[src/rtl/button_debounce_multi.sv]
// ---------------------------------------------------------------------------
// button_debounce_multi
//
// Multi-channel button/switch debouncer. Each raw input goes through a
// two-flop synchroniser and then a saturating up/down integrator that is
// advanced only on a shared sample tick. The integrator has hysteresis:
// the debounced level sets when the integrator reaches THRESH and clears
// when it reaches 0. For each channel the block also produces one-cycle
// press (rise) and release (fall) pulses, and a one-shot long-press (hold)
// pulse.
//
// Handshake: none. The inputs are free-running levels and every output is
// a registered level or a single-cycle strobe. There is no valid/ready
// pairing.
//
// Ports
//   clk     : system clock
//   reset   : asynchronous, active-high reset; clears all state
//   btn_in  : [NUM_CH] raw asynchronous inputs, active-high
//   level_o : [NUM_CH] debounced level
//   rise_o  : [NUM_CH] one-cycle pulse, first cycle level_o reads 1
//   fall_o  : [NUM_CH] one-cycle pulse, first cycle level_o reads 0
//   hold_o  : [NUM_CH] one-cycle pulse after HOLD_TICKS ticks of level high
//   tick_o  : shared sample strobe (prescaler at zero)
// ---------------------------------------------------------------------------
module button_debounce_multi #(
   parameter int NUM_CH     = 4,
   parameter int CLK_DIV    = 100000,
   parameter int THRESH     = 3,
   parameter int HOLD_TICKS = 100
) (
   input  logic              clk,
   input  logic              reset,
   input  logic [NUM_CH-1:0] btn_in,
   output logic [NUM_CH-1:0] level_o,
   output logic [NUM_CH-1:0] rise_o,
   output logic [NUM_CH-1:0] fall_o,
   output logic [NUM_CH-1:0] hold_o,
   output logic              tick_o
);

   localparam int DIV_W  = $clog2(CLK_DIV);
   localparam int CNT_W  = $clog2(THRESH + 1);
   localparam int HOLD_W = $clog2(HOLD_TICKS + 1);

   localparam logic [DIV_W-1:0]  DIV_LAST = DIV_W'(CLK_DIV - 1);
   localparam logic [CNT_W-1:0]  CNT_TOP  = CNT_W'(THRESH);
   localparam logic [HOLD_W-1:0] HOLD_TOP = HOLD_W'(HOLD_TICKS);
   localparam logic [HOLD_W-1:0] HOLD_PRE = HOLD_W'(HOLD_TICKS - 1);

   logic [DIV_W-1:0]  div_cnt;
   logic              tick;
   logic [NUM_CH-1:0] sync_a;
   logic [NUM_CH-1:0] sync_s;

   logic [CNT_W-1:0]  cnt     [NUM_CH];
   logic [CNT_W-1:0]  cnt_nx  [NUM_CH];
   logic [HOLD_W-1:0] hcnt    [NUM_CH];
   logic [HOLD_W-1:0] hcnt_nx [NUM_CH];
   logic [NUM_CH-1:0] lvl_nx;
   logic [NUM_CH-1:0] rise_nx;
   logic [NUM_CH-1:0] fall_nx;
   logic [NUM_CH-1:0] hold_nx;

   // Shared prescaler: one sample tick every CLK_DIV clocks. Because it
   // resets to 0, the first tick lands on the first cycle after reset.
   always_ff @(posedge clk or posedge reset) begin
      if (reset) begin
         div_cnt <= '0;
      end else if (div_cnt == DIV_LAST) begin
         div_cnt <= '0;
      end else begin
         div_cnt <= div_cnt + 1'b1;
      end
   end

   assign tick = (div_cnt == '0);
   // Masked while reset is held so every output reads 0 in reset.
   assign tick_o = tick & ~reset;

   // Per-channel next-state. The level is derived from the next integrator
   // value so it flips on the same edge the integrator hits an end stop.
   // rise/fall are computed from the next level so they appear in the very
   // cycle level_o first shows the new value.
   always_comb begin
      lvl_nx  = level_o;
      hold_nx = '0;
      for (int i = 0; i < NUM_CH; i++) begin
         cnt_nx[i]  = cnt[i];
         hcnt_nx[i] = hcnt[i];

         if (tick) begin
            if (sync_s[i] && (cnt[i] < CNT_TOP)) begin
               cnt_nx[i] = cnt[i] + 1'b1;
            end else if (!sync_s[i] && (cnt[i] != '0)) begin
               cnt_nx[i] = cnt[i] - 1'b1;
            end
         end

         if (cnt_nx[i] == CNT_TOP) begin
            lvl_nx[i] = 1'b1;
         end else if (cnt_nx[i] == '0) begin
            lvl_nx[i] = 1'b0;
         end

         // Hold counter only runs while the debounced level is high, so a
         // release always re-arms the one-shot for the next press.
         if (!level_o[i]) begin
            hcnt_nx[i] = '0;
         end else if (tick && (hcnt[i] != HOLD_TOP)) begin
            hcnt_nx[i] = hcnt[i] + 1'b1;
            hold_nx[i] = (hcnt[i] == HOLD_PRE);
         end
      end
      rise_nx = lvl_nx & ~level_o;
      fall_nx = ~lvl_nx & level_o;
   end

   always_ff @(posedge clk or posedge reset) begin
      if (reset) begin
         sync_a  <= '0;
         sync_s  <= '0;
         level_o <= '0;
         rise_o  <= '0;
         fall_o  <= '0;
         hold_o  <= '0;
         for (int i = 0; i < NUM_CH; i++) begin
            cnt[i]  <= '0;
            hcnt[i] <= '0;
         end
      end else begin
         sync_a  <= btn_in;
         sync_s  <= sync_a;
         level_o <= lvl_nx;
         rise_o  <= rise_nx;
         fall_o  <= fall_nx;
         hold_o  <= hold_nx;
         for (int i = 0; i < NUM_CH; i++) begin
            cnt[i]  <= cnt_nx[i];
            hcnt[i] <= hcnt_nx[i];
         end
      end
   end

endmodule

[config.mk]
export PLATFORM = asap7
export DESIGN_NAME = button_debounce_multi
export DESIGN_NICKNAME = d
export VERILOG_FILES = /design/src/rtl/button_debounce_multi.sv
export SDC_FILE = /design/constraint.sdc
export NUM_CORES = 1
export LEC_CHECK = 0
export ABC_AREA = 1
export BUFFER_PORTS_ARGS = -buffer_cell BUFx2_ASAP7_75t_R
export CAP_MARGIN = 30
export CELL_PAD_IN_SITES_DETAIL_PLACEMENT = 0
export CELL_PAD_IN_SITES_GLOBAL_PLACEMENT = 1
export CORE_MARGIN = 1.2
export CORE_UTILIZATION = 25
export CORNER = TC
export CTS_BUF_LIST = BUFx8_ASAP7_75t_R
export DETAILED_ROUTE_END_ITERATION = 12
export GPL_ROUTABILITY_DRIVEN = 0
export GPL_TIMING_DRIVEN = 0
export PLACE_DENSITY = 0.46
export SKIP_CTS_REPAIR_TIMING = 1
export SLEW_MARGIN = 20
export SYNTH_ARGS = -nofsm -noshare
export SYNTH_HDL_FRONTEND = slang
export SYNTH_SLANG_ARGS = --single-unit
[constraint.sdc]
# times in ps, capacitances in fF
create_clock -name clk -period 760 [get_ports clk]
set_clock_uncertainty 5 [all_clocks]
set_input_delay 76 -clock clk [delete_from_list [all_inputs] [get_ports clk]]
set_output_delay 76 -clock clk [all_outputs]
set_load 5 [all_outputs]
==> results of run 1 <==
## area by class of cell
| type | instances | area [um2] |
|---|---|---|
| clock buffer | 11 | 1.925 |
| buffer | 8 | 1.079 |
| fill | 1206 | 179.7 |
| multi-input combinational | 292 | 31.74 |
| tie | 77 | 3.368 |
| tap | 118 | 3.441 |
| timing repair buffer | 24 | 2.245 |
| inverter | 73 | 3.397 |
| sequential | 77 | 29.19 |
| clock inverter | 5 | 0.3062 |
## power by group through the flow
stage	Sequential (W)	Clock (W)	Combinational, W
2_1_floorplan	0.0000717	0	0.00000568
3_3_place_gp	0.0000718	0	0.00000687
3_5_place_dp	0.0000717	0	0.00000802
4_1_cts	0.0000699	0.0000990	0.00000805
5_1_grt	0.0000698	0.000102	0.00000874
6_report	0.0000699	0.0000952	0.00000798
## logic make-up (layout without fill, tap and decap cells)
kind of cell | Yosys count | count (layout) | synth area share, %
buf+inv | 81 | 121 | 6.797
compound gates | 89 | 89 | 15.09
other cells | 1 | 77 | 0.06686
simple gates | 192 | 192 | 30.71
flops | 77 | 77 | 44.62
xor+xnor | 11 | 11 | 2.719
## critical path, stage by stage (launching register included)
cell and delay (ps):
DFFASRHQNx1 77, NAND2x1 27, NOR2x1 28, INVx2 24, NOR2x2 18, NAND2x2 35, NOR2x1 18, BUFx2 30
## registers in the layout, indices dropped and copies added (netlist names)
name	cells
cnt	8
div_cnt	17
fall_o	4
hcnt	28
hold_o	4
level_o	4
rise_o	4
sync_a	4
sync_s	4
## through the flow
stage | area, um2 | utilization (%)
after CTS | 76.69 | 29.92
after global placement | 73.79 | 28.79
after global routing | 76.69 | 29.92
after detailed placement | 74.46 | 29.05
final | 76.69 | 29.92
after floorplan | 68.74 | -
## cells in the final DEF, fill, tap and decap left out, drive strengths merged
master / n
NOR2: 58
AO21: 21
OAI21: 33
AOI211: 1
AND3: 19
OA21: 9
BUF: 43
NAND2: 67
NAND3: 8
XNOR2: 1
DFFASRHQN: 77
XOR2: 10
OR2: 5
AND4: 7
OR3: 7
INV: 78
AND5: 2
AND2: 14
TIEHI: 77
AOI221: 2
AOI21: 23
NOR3: 5
## metal layers
metal / up-vias / global-route usage, %
M1: 1568 / -
M2: 2266 / 9.698
M3: 87 / 8.705
M4: 25 / 1.276
M5: 0 / 1.204
M6: 0 / 0
M7: - / 0
## cells in the mapped netlist (all sizes together)
master | count | area share, %
TIEHI | 1 | 0.067
XOR2 | 10 | 2.5
NOR2 | 58 | 9.4
AOI221 | 2 | 0.62
OR3 | 7 | 0.94
NOR3 | 5 | 1.4
DFFASRHQN | 77 | 45
AND5 | 2 | 0.36
AO21 | 21 | 2.8
OR2 | 5 | 0.67
NAND3 | 8 | 2.2
AOI211 | 1 | 0.27
AND4 | 7 | 1.1
NAND2 | 67 | 10
XNOR2 | 1 | 0.27
OAI21 | 33 | 5.9
INV | 73 | 5.1
BUF | 8 | 1.6
OA21 | 9 | 1.4
AND3 | 19 | 2.5
AND2 | 14 | 1.9
AOI21 | 23 | 4.1
## worst min-delay path by stage
stage	to	depth (start not counted)	startpoint	slack (ps)
after global placement	sync_s[0]$_DFF_PP0_	1	sync_a[0]$_DFF_PP0_	42
after global routing	sync_a[2]$_DFF_PP0_	1	btn_in[2]	13
after floorplan	sync_s[0]$_DFF_PP0_	1	sync_a[0]$_DFF_PP0_	42
after CTS	sync_a[1]$_DFF_PP0_	1	btn_in[1]	14
after detailed placement	sync_s[0]$_DFF_PP0_	1	sync_a[0]$_DFF_PP0_	42
final	sync_a[2]$_DFF_PP0_	1	btn_in[2]	16
==> summary.txt, run 1 <==
Timing
  – Final setup TNS: 0 ps
  – Post-layout min period: between 300 and 400 ps
  – Final worst setup slack: 361.4 ps
  – Rel. slew slack: a little over two thirds
  – Fin Hold WS: 16.27 ps
  – Hold Fails Final Rpt: 0
  – Worst-margin pin slew: 95.16 ps
  – Max Clk Rate: 2509 MHz
  – Fin. max-slew vios: 0
  – RSZ-0062 raised after global routing: false
  – Final period util: between 50% and 60%
  – Setup violators final: 0

Power
  – Static Leak: 57.06 nW
  – Clock power share: roughly 55%
  – Psw: 0.00005071 W
  – Max VDD drop: 1.036 mV
  – Total power: between 0.00015 and 0.0002 W
  – Combinational share of power: 4.6%
  – Switch share: ~29%
  – Power Dens Cells: 2257 mW/mm2
  – P_int: 0.0001223 W
  – Sequential Power Share: 40.4%

Floorplan
  – Die Area: 345.1 um2
  – # rows: 59
  – Core Box Area: 256.3 um2
  – Die Y: 18.58 um
  – Boundary Pins: 23
  – Die W: 18.58 um
  – Initial Util: roughly 26%

Routing
  – Drt total wl: 1.143 mm
  – Wire length on M2: 482 um
  – M4 WL: 40 um
  – Top sig layer: M5
  – Iter 0 DRT Violations: 69
  – TritonRoute pass-1 iters: 4
  – Via/cell ratio: 5.761
  – ANT nets after route: 0
  – WL/cell: 1.669 um
  – Detailed-route DRC error count: 0
  – M3 WL post-DR: 594 um
  – Via count: between 3k and 4k

Logic synthesis
  – Synthesized cell area: 65.42 um2
  – Register area share after synthesis: 44.62%
  – Netlist cell types: 31
  – Register bit total from synthesis: 77
  – Ys Warns: 1
  – Post-synthesis average cell area: around 0.15 um2
  – Syn Inst Count: roughly 450

Worst setup path
  – Crit path launch type: flop
  – Setup CP Type: flop to output port
  – CP max FO: 10
  – Crit. End Element: output port
  – Worst R2R Setup Slack: 441 ps
  – CP startpoint: div_cnt[12]$_DFF_PP0_
  – Cells on worst reg2reg path: 9
  – Reg-to-reg startpoint: div_cnt[12]$_DFF_PP0_
  – CP arrival: 318 ps
  – Worst reg2reg path endpoint: fall_o[1]$_DFF_PP0_
  – CP Data Required Time: 679 ps
  – End of the critical path: tick_o

Global routing
  – Largest net degree at the start of global routing: 35
  – Vias in the first global route: around 3.8k
  – Overflow after GRT: 0
  – Global Route Usage Sum: 4.286%
  – First-pass GRT wire length: 1.879 mm

Clock network
  – Clk buf depth: 2
  – CTS tree: built
  – CTS buffer count: 9
  – Clk slew on worst S/H paths: 17 ps
  – Clock tree root buffer cell: BUFx8
  – Clock sinks: 77
  – Clk Latency, worst-skew pair: 55 ps
  – H-Tree Depth: 3

Cells and area
  – Share of cells above drive strength 1: 22.75%
  – Non-filler instance count after layout: 685
  – Nets: 568
  – Diode count: 0
  – Area Growth Syn to Fin: 17.23%

Outcome
  – Outcome: finished clean

Min path
  – Worst min path class: input pin to flop

Placed design
  – Cells after DPL: between 600 and 700
  – Setup Slack @ Placement: 419.8 ps
  – DP Wirelength: 828.1 um
  – Port bufs: 22

Run
  – Max Cap Viol: 0
No activity file was read; power rests on OpenSTA's default activity.
==> run 2: changes to the inputs <==
==> constraint.sdc (replaced) <==
# times in ps, capacitances in fF
create_clock -name clk -period 405 [get_ports clk]
set_clock_uncertainty 5 [all_clocks]
set_input_delay 40.5 -clock clk [delete_from_list [all_inputs] [get_ports clk]]
set_output_delay 40.5 -clock clk [all_outputs]
set_load 5 [all_outputs]
==> summary.txt, run 2 (synthesized netlist as in run 1, its figures left out) <==
Cells and area
  – Biggest register: hcnt
  – Max FFs per register: 28
  – Nets: 577
  – Layout fillers: 1,214
  – Diode count: 0
  – Area of the multi-input gates: 31.74 um2
  – Share of cells above drive strength 1: 23.96%
  – Area Growth Syn to Fin: 18.23%
  – Register Area: 29.19 um2
  – Top flop regs: hcnt (28), div_cnt (17), cnt (8)
  – Most frequent cells in the layout: DFFASRHQNx1, TIEHIx1, INVx1, NAND2x1, NOR2x1
  – Cell area after layout: 77.35 um2

Worst setup path
  – Setup CP Type: flop to output port
  – Slowest-stage cell, CP: DFFASRHQNx1
  – Worst path max stage delay: slightly below 80 ps
  – CP Data Required Time: between 300 and 400 ps
  – Crit path launch type: flop
  – CP delay by family, top: simple AND/OR/NAND/NOR gates
  – CP arrival: 318 ps
  – Worst R2R Setup Slack: roughly 85 ps
  – CP cell instances: NAND2x1, NOR2x1, INVx2, NOR2x2, NAND2x2, NOR2x1, BUFx2
  – CP max FO: 10
  – Crit. End Element: output port
  – Count of buffer and inverter cells on the critical path: 2
  – Crit path top cell by count: NOR2x1

Placed design
  – Port bufs: 22
  – DP Wirelength: 828.1 um
  – Cell Area, Placed: 74.46 um2
  – Setup Slack @ Placement: 82.16 ps

Clock network
  – Clock sinks: 77
  – Clk slew on worst S/H paths: 17 ps
  – Clk buf depth: 2
  – H-Tree Depth: 3
  – Clk Latency, worst-skew pair: 55 ps
  – CTS tree: built
  – CTS buffer count: 9
  – Clock tree root buffer cell: BUFx8

Timing
  – Worst-margin pin slew: 95.25 ps
  – Rel. slew slack: 70.24%
  – Fin. max-slew vios: 0
  – Final setup TNS: 0 ps
  – Final period util: between 80 and 90%
  – RSZ-0062 raised after global routing: false
  – Setup violators final: 0
  – Hold Fails Final Rpt: 0
  – Post-layout min period: between 300 and 400 ps
  – Fin Hold WS: 12.50 ps
  – Max Clk Rate: 2754 MHz
  – Final worst setup slack: 41.85 ps

Power
  – Max VDD drop: 1.947 mV
  – Static Leak: between 50 and 60 nW
  – Power Dens Cells: about 4200 mW/mm2

Routing
  – Via count: 4,003
  – Iter 0 DRT Violations: 77
  – ANT nets after route: 0
  – WL/cell: 1.653 um
  – M3 WL post-DR: 595 um
  – Drt total wl: around 1.1 mm
  – Detailed-route DRC error count: 0
  – M4 WL: 38 um
  – TritonRoute pass-1 iters: 3
  – Via/cell ratio: 5.768
  – Top sig layer: M5
  – Wire length on M2: 485 um

Floorplan
  – Die W: 18.58 um
  – # rows: 59
  – Boundary Pins: 23
  – Initial Util: 25.52%
  – Core Box Area: between 200 and 300 um2
  – Die Area: 345.1 um2
  – Die Y: around 19 um

Global routing
  – Global Route Usage Sum: between 4 and 5%
  – First-pass GRT wire length: around 1.9 mm
  – Largest net degree at the start of global routing: 35
  – Overflow after GRT: 0
  – Vias in the first global route: 3,784

Run
  – Max Cap Viol: 0

Min path
  – Worst min path class: input pin to asynchronous set/reset pin

Outcome
  – Outcome: finished clean
## run 2: cell types whose count changed in the layout (fill, tap and decap cells not counted)
cell,delta
BUFx2,+9
## run 2: stage by stage
| stage | util (%) | power (W) | instances |
|---|---|---|---|
| 4_1_cts | 29.92 | 0.0003321 | 685 |
| 6_report | 30.17 | 0.0003264 | 694 |
| 3_5_place_dp | 29.05 | 0.0001496 | 669 |
| 5_1_grt | 30.17 | 0.0003407 | 694 |
| 2_1_floorplan | - | 0.0001452 | 527 |
| 3_3_place_gp | 28.79 | 0.0001476 | 667 |
## run 2: metal layers
metal  vias to the layer above  GRT usage, %
M6                           0             0
M4                          25         1.276
M5                           0         1.204
M3                          81         8.705
M2                        2311         9.698
M7                           -             0
M1                        1586             -
## run 2: final cells by class
type | instances | share of cell area (%)
well taps | 118 | 4.449
multi-input cells | 292 | 41.04
clock buffers | 11 | 2.488
repair buffers | 33 | 3.751
plain buffers | 8 | 1.395
tie cells | 77 | 4.354
clock inverters | 5 | 0.3959
flip-flops and latches | 77 | 37.74
inverters | 73 | 4.392
## run 2: worst paths after layout
check	startpoint	to	cells after the start
hold reg to reg	sync_a[3]$_DFF_PP0_	sync_s[3]$_DFF_PP0_	1
hold / removal	reset	sync_s[3]$_DFF_PP0_	3
setup reg to reg	div_cnt[12]$_DFF_PP0_	fall_o[1]$_DFF_PP0_	9
max in group asynchronous	reset	div_cnt[6]$_DFF_PP0_	4
min in group clk	btn_in[2]	sync_a[2]$_DFF_PP0_	3
setup / recovery	div_cnt[12]$_DFF_PP0_	tick_o	7
## run 2: worst min-delay path: stages
cell and delay, ps:
BUFx2 15, BUFx2 20, INVx3 29
## run 2: where the power goes
part	switching [W]	leakage, nW	total [W]	internal (W)
clock network	0.0000835	2.91	0.000179	0.0000954
registers	0.000000470	11.3	0.000131	0.000131
logic	0.0000118	43.4	0.0000164	0.00000452
